--- config.mk ---
export PLATFORM = ihp-sg13g2
export DESIGN_NAME = vram_arbiter_flat
export DESIGN_NICKNAME = d
export VERILOG_FILES = /design/src/rtl/vram_arbiter_if.sv /design/src/rtl/vram_arbiter.sv /design/src/flat_wrapper.sv
export SDC_FILE = /design/constraint.sdc
export NUM_CORES = 1
export LEC_CHECK = 0
export ABC_AREA = 0
export BUFFER_PORTS_ARGS = -buffer_cell sg13g2_buf_2
export CORE_MARGIN = 22
export CORE_UTILIZATION = 25
export CTS_CLUSTER_DIAMETER = 30
export DETAILED_ROUTE_END_ITERATION = 8
export GPL_ROUTABILITY_DRIVEN = 1
export PLACE_DENSITY = 0.45
export REMOVE_ABC_BUFFERS = 1
export SETUP_SLACK_MARGIN = 0.15
export SYNTH_ARGS = -nofsm -noshare
export SYNTH_HDL_FRONTEND = slang
export SYNTH_SLANG_ARGS = --single-unit
--- constraint.sdc ---
create_clock -name clk -period 1.7 [get_ports clk]
set_input_delay 0.085 -clock clk [delete_from_list [all_inputs] [get_ports clk]]
set_output_delay 0.085 -clock clk [all_outputs]
set_load 0.01 [all_outputs]
--- src/rtl/vram_arbiter_if.sv ---
// vram_arbiter_if: bundles the two requester ports, the memory port and the statistics output of
// vram_arbiter.
//   master : the requesters and the memory model (drives requests and rdata)
//   slave  : the arbiter (drives grants, the registered memory command, read data and valids)
// Requester side : req_x, addr_x[18:0], dwrite_x[15:0], wr_x -> gnt_x, rvalid_x
// Memory side    : addr[18:0], dwrite[15:0], wr, en -> rdata[15:0]; rdata_o mirrors rdata
`timescale 1ns/1ps
interface vram_arbiter_if;
  logic        req_a;
  logic        req_b;
  logic [18:0] addr_a;
  logic [18:0] addr_b;
  logic [15:0] dwrite_a;
  logic [15:0] dwrite_b;
  logic        wr_a;
  logic        wr_b;
  logic        gnt_a;
  logic        gnt_b;
  logic [18:0] addr;
  logic [15:0] dwrite;
  logic        wr;
  logic        en;
  logic [15:0] rdata;
  logic [15:0] rdata_o;
  logic        rvalid_a;
  logic        rvalid_b;
  logic [15:0] stall_cnt;

  modport master (
    output req_a, req_b, addr_a, addr_b, dwrite_a, dwrite_b, wr_a, wr_b, rdata,
    input  gnt_a, gnt_b, addr, dwrite, wr, en, rdata_o, rvalid_a, rvalid_b, stall_cnt
  );

  modport slave (
    input  req_a, req_b, addr_a, addr_b, dwrite_a, dwrite_b, wr_a, wr_b, rdata,
    output gnt_a, gnt_b, addr, dwrite, wr, en, rdata_o, rvalid_a, rvalid_b, stall_cnt
  );
endinterface

--- src/rtl/vram_arbiter.sv ---
// vram_arbiter: two-requester arbiter for a single-port VRAM with bounded bursts.
// Ownership alternates on ties; an owner keeps the port for up to BURST_MAX transfers while the
// other side waits. The memory command (addr/dwrite/wr/en) is registered one cycle after the
// transfer; read ownership is tracked through an RD_LAT-deep tag pipe to steer rvalid_a/rvalid_b.
// Ports:
//   clk  : system clock, rising edge
//   rstn : asynchronous active-low reset
//   bus  : vram_arbiter_if.slave (requester ports, memory port, stall_cnt)
// Parameters: BURST_MAX (1..255), RD_LAT (1..4).
// Optional feature: define VRAM_ARBITER_STATS_EN to build the stall_cnt contention counter;
// otherwise stall_cnt is tied to zero.
`timescale 1ns/1ps
module vram_arbiter #(
  parameter int unsigned BURST_MAX = 16,
  parameter int unsigned RD_LAT    = 1
) (
  input logic           clk,
  input logic           rstn,
  vram_arbiter_if.slave bus
);

  typedef enum logic [1:0] {StIdle = 2'd0, StOwnA = 2'd1, StOwnB = 2'd2} state_e;

  localparam logic [7:0] RunMax = 8'(BURST_MAX - 1);

  state_e      state_q, state_d;
  logic        last_b_q;     // 1: B was the most recent owner
  logic [7:0]  run_q, run_d;
  logic        gnt_a, gnt_b;
  logic        xfer_a, xfer_b;
  logic        en_q, wr_q;
  logic [18:0] addr_q;
  logic [15:0] dwrite_q;
  logic        rd_a_q, rd_b_q; // read tag travelling with the en cycle
  logic [RD_LAT-1:0] rv_a_q, rv_b_q;

  assign gnt_a  = (state_q == StOwnA);
  assign gnt_b  = (state_q == StOwnB);
  assign xfer_a = bus.req_a && gnt_a;
  assign xfer_b = bus.req_b && gnt_b;

  always_comb begin
    state_d = state_q;
    unique case (state_q)
      StIdle: begin
        if (bus.req_a && bus.req_b) state_d = last_b_q ? StOwnA : StOwnB;
        else if (bus.req_a)         state_d = StOwnA;
        else if (bus.req_b)         state_d = StOwnB;
      end
      StOwnA: begin
        if (!bus.req_a)                       state_d = bus.req_b ? StOwnB : StIdle;
        else if (bus.req_b && run_q == RunMax) state_d = StOwnB;
      end
      StOwnB: begin
        if (!bus.req_b)                       state_d = bus.req_a ? StOwnA : StIdle;
        else if (bus.req_a && run_q == RunMax) state_d = StOwnA;
      end
      default: state_d = StIdle;
    endcase
  end

  // Run length restarts on every ownership change; it saturates so an uncontested owner stays put.
  always_comb begin
    run_d = run_q;
    if (state_d != state_q)                   run_d = '0;
    else if ((xfer_a || xfer_b) && run_q != RunMax) run_d = run_q + 8'd1;
  end

  always_ff @(posedge clk or negedge rstn) begin
    if (!rstn) begin
      state_q  <= StIdle;
      last_b_q <= 1'b1;
      run_q    <= '0;
    end else begin
      state_q <= state_d;
      run_q   <= run_d;
      if (state_d == StOwnA)      last_b_q <= 1'b0;
      else if (state_d == StOwnB) last_b_q <= 1'b1;
    end
  end

  // Registered memory command; addr/dwrite hold when there is no transfer.
  always_ff @(posedge clk or negedge rstn) begin
    if (!rstn) begin
      en_q     <= 1'b0;
      wr_q     <= 1'b0;
      addr_q   <= '0;
      dwrite_q <= '0;
      rd_a_q   <= 1'b0;
      rd_b_q   <= 1'b0;
    end else if (xfer_a) begin
      en_q     <= 1'b1;
      wr_q     <= bus.wr_a;
      addr_q   <= bus.addr_a;
      dwrite_q <= bus.dwrite_a;
      rd_a_q   <= !bus.wr_a;
      rd_b_q   <= 1'b0;
    end else if (xfer_b) begin
      en_q     <= 1'b1;
      wr_q     <= bus.wr_b;
      addr_q   <= bus.addr_b;
      dwrite_q <= bus.dwrite_b;
      rd_a_q   <= 1'b0;
      rd_b_q   <= !bus.wr_b;
    end else begin
      en_q   <= 1'b0;
      wr_q   <= 1'b0;
      rd_a_q <= 1'b0;
      rd_b_q <= 1'b0;
    end
  end

  // Tag pipe: stage RD_LAT-1 lines up with the cycle the memory returns data.
  always_ff @(posedge clk or negedge rstn) begin
    if (!rstn) begin
      rv_a_q <= '0;
      rv_b_q <= '0;
    end else begin
      rv_a_q[0] <= rd_a_q;
      rv_b_q[0] <= rd_b_q;
      for (int i = 1; i < int'(RD_LAT); i++) begin
        rv_a_q[i] <= rv_a_q[i-1];
        rv_b_q[i] <= rv_b_q[i-1];
      end
    end
  end

`ifdef VRAM_ARBITER_STATS_EN
  logic [15:0] stall_q;
  logic        stall;
  assign stall = (bus.req_a && !gnt_a) || (bus.req_b && !gnt_b);

  always_ff @(posedge clk or negedge rstn) begin
    if (!rstn)                             stall_q <= '0;
    else if (stall && stall_q != 16'hFFFF) stall_q <= stall_q + 16'd1;
  end

  assign bus.stall_cnt = stall_q;
`else
  assign bus.stall_cnt = '0;
`endif

  assign bus.gnt_a    = gnt_a;
  assign bus.gnt_b    = gnt_b;
  assign bus.en       = en_q;
  assign bus.wr       = wr_q;
  assign bus.addr     = addr_q;
  assign bus.dwrite   = dwrite_q;
  assign bus.rdata_o  = bus.rdata;
  assign bus.rvalid_a = rv_a_q[RD_LAT-1];
  assign bus.rvalid_b = rv_b_q[RD_LAT-1];

endmodule

--- src/flat_wrapper.sv ---
// flat-port wrapper written by rule: the top's interface ports become plain ports
module vram_arbiter_flat 
#(
  parameter int unsigned BURST_MAX = 16,
  parameter int unsigned RD_LAT    = 1
)
  (clk, rstn, bus_req_a, bus_req_b, bus_addr_a, bus_addr_b, bus_dwrite_a, bus_dwrite_b, bus_wr_a, bus_wr_b, bus_rdata, bus_gnt_a, bus_gnt_b, bus_addr, bus_dwrite, bus_wr, bus_en, bus_rdata_o, bus_rvalid_a, bus_rvalid_b, bus_stall_cnt);
  vram_arbiter_if bus_i ();
  input logic clk;
  input logic rstn;
  input wire logic [$bits(bus_i.req_a)-1:0] bus_req_a;
  input wire logic [$bits(bus_i.req_b)-1:0] bus_req_b;
  input wire logic [$bits(bus_i.addr_a)-1:0] bus_addr_a;
  input wire logic [$bits(bus_i.addr_b)-1:0] bus_addr_b;
  input wire logic [$bits(bus_i.dwrite_a)-1:0] bus_dwrite_a;
  input wire logic [$bits(bus_i.dwrite_b)-1:0] bus_dwrite_b;
  input wire logic [$bits(bus_i.wr_a)-1:0] bus_wr_a;
  input wire logic [$bits(bus_i.wr_b)-1:0] bus_wr_b;
  input wire logic [$bits(bus_i.rdata)-1:0] bus_rdata;
  output wire logic [$bits(bus_i.gnt_a)-1:0] bus_gnt_a;
  output wire logic [$bits(bus_i.gnt_b)-1:0] bus_gnt_b;
  output wire logic [$bits(bus_i.addr)-1:0] bus_addr;
  output wire logic [$bits(bus_i.dwrite)-1:0] bus_dwrite;
  output wire logic [$bits(bus_i.wr)-1:0] bus_wr;
  output wire logic [$bits(bus_i.en)-1:0] bus_en;
  output wire logic [$bits(bus_i.rdata_o)-1:0] bus_rdata_o;
  output wire logic [$bits(bus_i.rvalid_a)-1:0] bus_rvalid_a;
  output wire logic [$bits(bus_i.rvalid_b)-1:0] bus_rvalid_b;
  output wire logic [$bits(bus_i.stall_cnt)-1:0] bus_stall_cnt;
  assign bus_i.req_a = bus_req_a;
  assign bus_i.req_b = bus_req_b;
  assign bus_i.addr_a = bus_addr_a;
  assign bus_i.addr_b = bus_addr_b;
  assign bus_i.dwrite_a = bus_dwrite_a;
  assign bus_i.dwrite_b = bus_dwrite_b;
  assign bus_i.wr_a = bus_wr_a;
  assign bus_i.wr_b = bus_wr_b;
  assign bus_i.rdata = bus_rdata;
  assign bus_gnt_a = bus_i.gnt_a;
  assign bus_gnt_b = bus_i.gnt_b;
  assign bus_addr = bus_i.addr;
  assign bus_dwrite = bus_i.dwrite;
  assign bus_wr = bus_i.wr;
  assign bus_en = bus_i.en;
  assign bus_rdata_o = bus_i.rdata_o;
  assign bus_rvalid_a = bus_i.rvalid_a;
  assign bus_rvalid_b = bus_i.rvalid_b;
  assign bus_stall_cnt = bus_i.stall_cnt;
  vram_arbiter #(.BURST_MAX(BURST_MAX), .RD_LAT(RD_LAT)) u_core (.clk(clk), .rstn(rstn), .bus(bus_i));
endmodule
# Yosys cells after proc, flatten, opt, wreduce, memory -nomap -nowiden
# Index checks and enable logic that the tools add are counted.
# classes
addsub,1
eq_ne,7
muxes,26
reduce_logical,13
# op_table
op,n
$mux W19,2
$mux W16,2
$mux W2,9
$mux W8,2
$mux W1,10
$add A8 B1 Y8 const B,1
$eq A8 B4 Y1 const B,1
$ne A8 B4 Y1 const B,1
$logic_and A1 B1 Y1,6
$pmux W2 S3,1
$reduce_bool A2 Y1,3
$eq A2 B1 Y1 const B,2
$eq A2 B2 Y1 const B,2
$logic_not A1 Y1,2
$logic_not A2 Y1,1
$ne A2 B2 Y1,1
$logic_or A1 B1 Y1,1
# totals
register_bits,52
word_cells,58

# Depth between registers and ports, before layout
# Gate-level depths: netlist of run 1.
# depth
depth_word,8
ltp_mapped,6
mapped_depth_nobuf,5

# Least setup slack after synthesis of run 1
# OpenSTA, ideal clock, no wires.
# synth_timing
path_kind,flip-flop to flip-flop
startpoint,reg u_core.run_q[4]
endpoint,reg u_core.run_q[3]
setup_ns,0.131
t_arrival_ns,0.958
required_time_ns,1.569
path_slack_ns,0.611
path_stages_with_launch,7
n_path_buf,1
synth_period_minus_slack_ns,1.089
path_cell_list,dfrbpq_1 > or4_1 > or2_1 > buf_4 > or2_1 > a22oi_1 > nor3_1
# synth_between
elab_chain_cells,7
word_cells_on_any_way,13
# synth_rtl
item,line_no,rtl
start: declaration,vram_arbiter.sv:28,"logic [7:0] run_q, run_d;"
start signal: assignment,vram_arbiter.sv:76,run_q <= run_d;
$eq A8 B4 Y1,"vram_arbiter.sv:52, vram_arbiter.sv:56",
$logic_and A1 B1 Y1 (on tied branches),"vram_arbiter.sv:56, vram_arbiter.sv:52",
$mux W2 (on tied branches),"vram_arbiter.sv:56, vram_arbiter.sv:52",
$mux W2 (on tied branches),"vram_arbiter.sv:55, vram_arbiter.sv:51",
$pmux W2 S3,vram_arbiter.sv:44,unique case (state_q)
$ne A2 B2 Y1,vram_arbiter.sv:65,if (state_d != state_q) run_d = '0;
$mux W8 or $reduce_bool A2 Y1 (tied branches),n/a,
# Several ways; a longest one is shown, not always the timed one.
# A chain may end at the register's enable or synchronous reset.

# Worst setup path after layout of run 1
# layout_timing
startpoint,reg u_core.state_q[1]
endpoint,reg u_core.dwrite_q[15] (netlist: u_core.bus.dwrite[15])
# layout_between
elab_chain_cells,3
word_cells_on_any_way,6
# layout_rtl
item,line_no,rtl
start: declaration,vram_arbiter.sv:26,"state_e state_q, state_d;"
start signal: assignment,vram_arbiter.sv:71,state_q <= StIdle;
start signal: assignment,vram_arbiter.sv:75,state_q <= state_d;
$eq A2 B1 Y1 or $eq A2 B2 Y1 (tied branches),"vram_arbiter.sv:37, vram_arbiter.sv:38",
$logic_and A1 B1 Y1 (on tied branches),"vram_arbiter.sv:39, vram_arbiter.sv:40",
$mux W16 or $reduce_bool A2 Y1 (tied branches),n/a,
end signal: assignment,vram_arbiter.sv:95,dwrite_q <= bus.dwrite_a;
end signal: assignment,vram_arbiter.sv:102,dwrite_q <= bus.dwrite_b;
end: declaration,vram_arbiter.sv:33,logic [15:0] dwrite_q;
# Several ways; a longest one is shown, not always the timed one.

==> results.yml, run 1 <==
outcome:
  status: "finished clean"
setup_path:
  cpPeakStageDelay_ns: 0.24
  reg2regPathDepth: 5
  cp_slowest_cell: "buf_1"
  crit_path_cell_trace: "nand3b_1 -> buf_1 -> buf_1 -> buf_1 -> mux2_1"
  critPathBufInv: 3
  r2r_start: "u_core.state_q[1]$_DFF_PN0_"
  start_kind: "flop"
  required_ns: 1.76
  path_class: "flop to flop"
  crit_start: "u_core.state_q[1]$_DFF_PN0_"
  crit_fanout: 8
  critical_path_depth: 5
  crit_arrival_ns: 1.39
  cpLargestDelayFamily: "buffers and inverters"
  timing.critical_path.mode_cell: "buf_1"
  cp-end-kind: "flop"
sta:
  maxSlewHeadroom: 0.8791
  fmax_mhz: 747.2
  fin_crit_sh: 0.7873
  final-hold-violation-count: 0
  drv_fanout: 0
  holdWs_ns: 0.03235
  final-max-slew-violation-count: 0
  setup_violations: 0
  period_needed_ns: 1.338
  rsz0062_at_grt: "false"
  fin_ws_ns: 0.3616
  fin_worst_skew_ns: 0.005887
  tightest_slew_ns: 0.3031
route:
  avgRoutedWirePerCell_um: 32.76
  viasPerCell: 5.327
  postRouteWirelength_mm: 11.63
  firstDrtPassIters: 4
  ant_nets: 0
  vias: 1891
  drc: 0
  drtIter0Drc: 52
final_layout:
  layout_commonest_cell: "buf_2"
  register_area_mm2: 0.002547
  drive_above_1_share: 0.3662
  final_design_area_no_fill_mm2: 0.006037
  nNetsFinal: 445
  area_delta_synth_final_pct: 24.05
  fin_cells: 355
  final_cell_mix: "buf_2 (119), mux2_1 (70), dfrbpq_1 (52)"
  multi_input_area_mm2: 0.001905
  antenna_cells: 0
  utilization: 0.3187
  fillers: 1260
synthesis:
  netlist_instances: 234
  yosysWarnings: 1
  synth.cell_area_mm2: 0.004866
  synthDistinctLibCells: 28
  avgSynthCellArea_um2: 20.80
  synth_seq_area_share: 0.5235
  ys_ff_latch: 52
power_and_ir_drop:
  vdd_drop_max_mv: 3.296
  p_leak_nw: 841.2
  cellPowerDensity_mw_per_mm2: 622.2
floorplanning:
  die_y_um: 183.5
  n_tap_cell: 0
  initial_core_util: 0.2569
  io_pins: 165
  rows: 36
  die-area_mm2: 0.03368
  core-area_mm2: 0.01894
  die_width_um: 183.5
cts:
  cts_buffers: 9
  root_buffer: "buf_8"
  clk_latency_ns: 0.18
  clock_path_buffers: 2
  cts.sink_count: 52
  cts.repair.resized: 0
  cts_hold_buf: 0
  tritoncts: "built"
  h-tree-depth: 3
  clkTransAtPathRegs_ns: 0.03
  cts_setup_buffers: 0
global_route:
  first_global_vias: 2220
  groute.usage.overall: 0.04655
  grt_pass1_wl_mm: 16.90
  grt_overflow: 0
  antenna_found_initial: 0
  grt_max_degree: 9
flow_run:
  maxCapViolations: 0
hold_path:
  worstHoldPathType: "primary input to flop"
  hold_depth: 2
  hold_path.startpoint: "bus_wr_b"
placed_design:
  io_buffers: 116
  place_worst_setup_slack_ns: 0.3345
  post_dp_cell_area_mm2: 0.005802
  placedCellCount: 342
  gp_congestion: 0.5419
  place_hpwl_mm: 9.650
metrics by stage:
stage	power, mW	TNS (ns)
after CTS	3.819	0
after global routing	3.950	0
after detailed placement	3.093	0
after global placement	3.102	0
after floorplan	2.695	-17.49
final	3.756	0
power by group:
part           switching [mW]  total [mW]  internal, mW
Combinational           0.347       0.878         0.530
Sequential              0.105        2.18          2.08
Clock                   0.300       0.698         0.397
Total                   0.752        3.76          3.00
logic make-up after synthesis:
logic type | share of synthesized area
multiplexers | 0.2692
flip-flops | 0.5235
buffers and inverters | 0.08352
AND/OR/NAND/NOR | 0.07905
AO/OA/AOI/OAI | 0.02533
XOR/XNOR | 0.01790
other | 0.001491
worst register-to-register path: stages (launching register included):
cell,delay (ns)
dfrbpq_1,0.21
nand3b_1,0.14
buf_1,0.21
buf_1,0.20
buf_1,0.24
mux2_1,0.21
flip-flops by register name (all words and copies together), names as in the netlist:
name and count:
u_core.bus.addr 19, u_core.bus.dwrite 16, u_core.bus.en 1, u_core.bus.rvalid_a 1, u_core.bus.rvalid_b 1, u_core.bus.wr 1
u_core.last_b_q 1, u_core.rd_a_q 1, u_core.rd_b_q 1, u_core.run_q 8, u_core.state_q 2
worst paths after layout:
check | end | slack, ns
max in group asynchronous | u_core.bus.addr[12]$_DFFE_PN0P_ | 1.08
setup / recovery | u_core.bus.dwrite[15]$_DFFE_PN0P_ | 0.36
min in group asynchronous | u_core.bus.dwrite[9]$_DFFE_PN0P_ | 0.16
hold reg to reg | u_core.bus.rvalid_b$_DFF_PN0_ | 0.19
setup reg to reg | u_core.bus.dwrite[15]$_DFFE_PN0P_ | 0.36
hold / removal | u_core.rd_b_q$_DFF_PN0_ | 0.03
area by class of cell:
type | instances | share of cell area
multi-input combinational | 133 | 0.3156
clock inverter | 4 | 0.003607
timing repair buffer | 138 | 0.2017
tie | 16 | 0.01924
clock buffer | 9 | 0.03517
inverter | 3 | 0.002705
sequential | 52 | 0.4220
Yosys cell counts, drive strengths merged:
library cell	number	share of area
a21o	1	0.0026
a21oi	3	0.0056
a221oi	1	0.0030
a22oi	3	0.0067
and2	1	0.0019
and3	2	0.0052
buf	45	0.080
dfrbpq	52	0.52
inv	3	0.0034
mux2	72	0.27
nand2	5	0.0075
nand2b	3	0.0056
nand3	2	0.0037
nand3b	2	0.0052
nand4	4	0.0089
nor2	13	0.019
nor2b	5	0.0093
nor3	3	0.0056
o21ai	4	0.0075
or2	2	0.0037
or4	1	0.0030
tielo	1	0.0015
xnor2	1	0.0030
xor2	5	0.015
metal layers:
metal / routed length, µm / vias to the layer above / GRT usage
Metal1: - / 1044 / -
Metal2: 6083 / 843 / 0.1076
Metal3: 5537 / 4 / 0.08129
Metal4: 10 / 0 / 0
Metal5: 0 / - / 0
Note: power is estimated with default switching activity, not from simulation.
==> run 2: changes to the inputs <==
--- a/config.mk
+++ b/config.mk
@@ -12,7 +12,7 @@
 export CTS_CLUSTER_DIAMETER = 30
 export DETAILED_ROUTE_END_ITERATION = 8
 export GPL_ROUTABILITY_DRIVEN = 1
-export PLACE_DENSITY = 0.45
+export PLACE_DENSITY = 0.47
 export REMOVE_ABC_BUFFERS = 1
 export SETUP_SLACK_MARGIN = 0.15
 export SYNTH_ARGS = -nofsm -noshare
==> constraint.sdc (replaced) <==
create_clock -name clk -period 1.1 [get_ports clk]
set_input_delay 0.055 -clock clk [delete_from_list [all_inputs] [get_ports clk]]
set_output_delay 0.055 -clock clk [all_outputs]
set_load 0.01 [all_outputs]
==> run 2 against run 1 <==
- critical path depth stayed put
- global-route usage is 0.13 points higher
- worst hold slack better by 0.037 ns
- count of clock-buffer cells in the layout stayed put
- utilization is 3.3 points higher
- combinational power is 70% higher
- first-iteration DRC count is 17% higher
- cell count is 9.6% higher
- largest cell class unchanged
- register-to-register slack worse by 0.31 ns
- sequential power is 55% higher
- via count is 8.1% higher
==> results.yml, run 2 (synthesis results as in run 1) <==
outcome:
  status: "finished clean"
final_layout:
  antenna_cells: 0
  area_delta_synth_final_pct: 37.06
  fin_cells: 389
  fillers: 1218
  nNetsFinal: 479
  layout_commonest_cell: "buf_2"
  register_area_mm2: 0.002551
  multi_input_area_mm2: 0.001923
  final_cell_mix: "buf_2 (127), mux2_1 (70), dfrbpq_1 (50)"
  largest_register_ffs: 19
  drive_above_1_share: 0.4087
route:
  drtIter0Drc: 61
  ant_nets: 0
  drc: 0
  avgRoutedWirePerCell_um: 30.77
  vias: 2045
  viasPerCell: 5.257
  postRouteWirelength_mm: 11.97
  firstDrtPassIters: 4
placed_design:
  io_buffers: 116
  placedCellCount: 356
  gp_congestion: 0.5438
  place_hpwl_mm: 9.662
power_and_ir_drop:
  p_leak_nw: 813.4
  power.total_mw: 5.954
  vdd_drop_max_mv: 6.653
  cellPowerDensity_mw_per_mm2: 892.7
cts:
  root_buffer: "buf_8"
  h-tree-depth: 3
  clkTransAtPathRegs_ns: 0.03
  cts_buffers: 9
  cts.sink_count: 52
  tritoncts: "built"
  clock_path_buffers: 2
  clk_latency_ns: 0.18
global_route:
  grt_max_degree: 9
  grt_overflow: 0
  groute.usage.overall: 0.04789
  first_global_vias: 2408
  grt_pass1_wl_mm: 17.66
  antenna_found_initial: 0
floorplanning:
  die-area_mm2: 0.03368
  die_width_um: 183.5
  io_pins: 165
  rows: 36
  die_y_um: 183.5
  core-area_mm2: 0.01894
  initial_core_util: 0.2569
  n_tap_cell: 0
setup_path:
  cp_slowest_cell: "or4_1"
  reg2regPathDepth: 5
  crit_path_cell_trace: "or4_1 -> or2_2 -> mux2_2 -> o21ai_1 -> and3_1"
  required_ns: 1.16
  cpLargestDelayFamily: "simple AND/OR/NAND/NOR gates"
  r2r_start: "u_core.run_q[7]$_DFFE_PN0P_"
  crit_arrival_ns: 1.11
  start_kind: "flop"
  path_class: "flop to flop"
  crit_fanout: 5
  critPathBufInv: 0
  cpPeakStageDelay_ns: 0.22
  ff2ff_setup_slack_ns: 0.05
  r2r-end: "u_core.state_q[0]$_DFF_PN0_"
  cp-end-kind: "flop"
sta:
  period_needed_ns: 1.051
  holdWs_ns: 0.06931
  tightest_slew_ns: 0.2271
  rsz0062_at_grt: "true"
  final-max-slew-violation-count: 0
  setup_violations: 0
  maxSlewHeadroom: 0.9094
  fin_crit_sh: 0.9552
  fmax_mhz: 951.7
  drv_fanout: 0
  final-hold-violation-count: 0
  fin_worst_skew_ns: 0.004932
hold_path:
  worstHoldPathType: "primary input to flop"
  hold_end: "u_core.bus.addr[12]$_DFFE_PN0P_"
  hold_depth: 2
  hold_path.startpoint: "bus_addr_a[12]"
flow_run:
  maxCapViolations: 0
[run 2: power by group]
| group | internal (mW) | switching, mW |
|---|---|---|
| combinational | 0.924 | 0.566 |
| clock | 0.614 | 0.483 |
| sequential | 3.21 | 0.156 |
| total | 4.75 | 1.21 |
[run 2: metrics by stage]
step,setup slack (ns),area [µm²],util,TNS [ns]
2_1_floorplan,-1.243,4585,-,-45.69
3_3_place_gp,0.01969,5960,0.3147,0
3_5_place_dp,0.003832,5960,0.3147,0
4_1_cts,0.03610,6456,0.3408,0
5_1_grt,-0.05116,6670,0.3521,-0.3168
6_report,0.04927,6670,0.3521,0
[run 2: cell type report]
| cell class | instances | share of cell area |
|---|---|---|
| multi-input combinational | 133 | 0.2884 |
| tie | 16 | 0.01741 |
| timing repair buffer | 172 | 0.2742 |
| clock inverter | 4 | 0.003264 |
| sequential | 52 | 0.3825 |
| clock buffer | 9 | 0.03183 |
| inverter | 3 | 0.002448 |
[run 2: metal layers]
layer	wire [µm]	global-route usage	up-vias
Metal4	21	0	0
Metal5	0	0	-
Metal1	-	-	1120
Metal2	6552	0.1135	917
Metal3	5397	0.08150	8
[run 2: how the worst max path moves through the flow]
stage / from / to / slack [ns] / cells past startpoint
2_1_floorplan: u_core.state_q[1]$_DFF_PN0_ / u_core.run_q[7]$_DFFE_PN0P_ / -1.24 / 5
3_3_place_gp: u_core.state_q[1]$_DFF_PN0_ / u_core.bus.addr[7]$_DFFE_PN0P_ / 0.02 / 5
3_5_place_dp: u_core.state_q[1]$_DFF_PN0_ / u_core.bus.addr[11]$_DFFE_PN0P_ / 0.004 / 5
4_1_cts: u_core.run_q[7]$_DFFE_PN0P_ / u_core.run_q[3]$_DFFE_PN0P_ / 0.04 / 6
5_1_grt: u_core.run_q[7]$_DFFE_PN0P_ / u_core.run_q[7]$_DFFE_PN0P_ / -0.05 / 6
6_report: u_core.run_q[7]$_DFFE_PN0P_ / u_core.state_q[0]$_DFF_PN0_ / 0.05 / 5
[run 2: what timing repair did]
action | CTS | global route
pin swaps | 12 | 4
resized for setup | 27 | 15
endpoints found under the hold margin | 2 | 0
hold buffers | 2 | 0
setup buffers | 7 | 11
endpoints found under the setup margin | 45 | 46
[run 2: worst register-to-register path: stages (launching register included)]
cell	delay, ns
dfrbpq_1	0.18
or4_1	0.22
or2_2	0.17
mux2_2	0.16
o21ai_1	0.09
and3_1	0.12
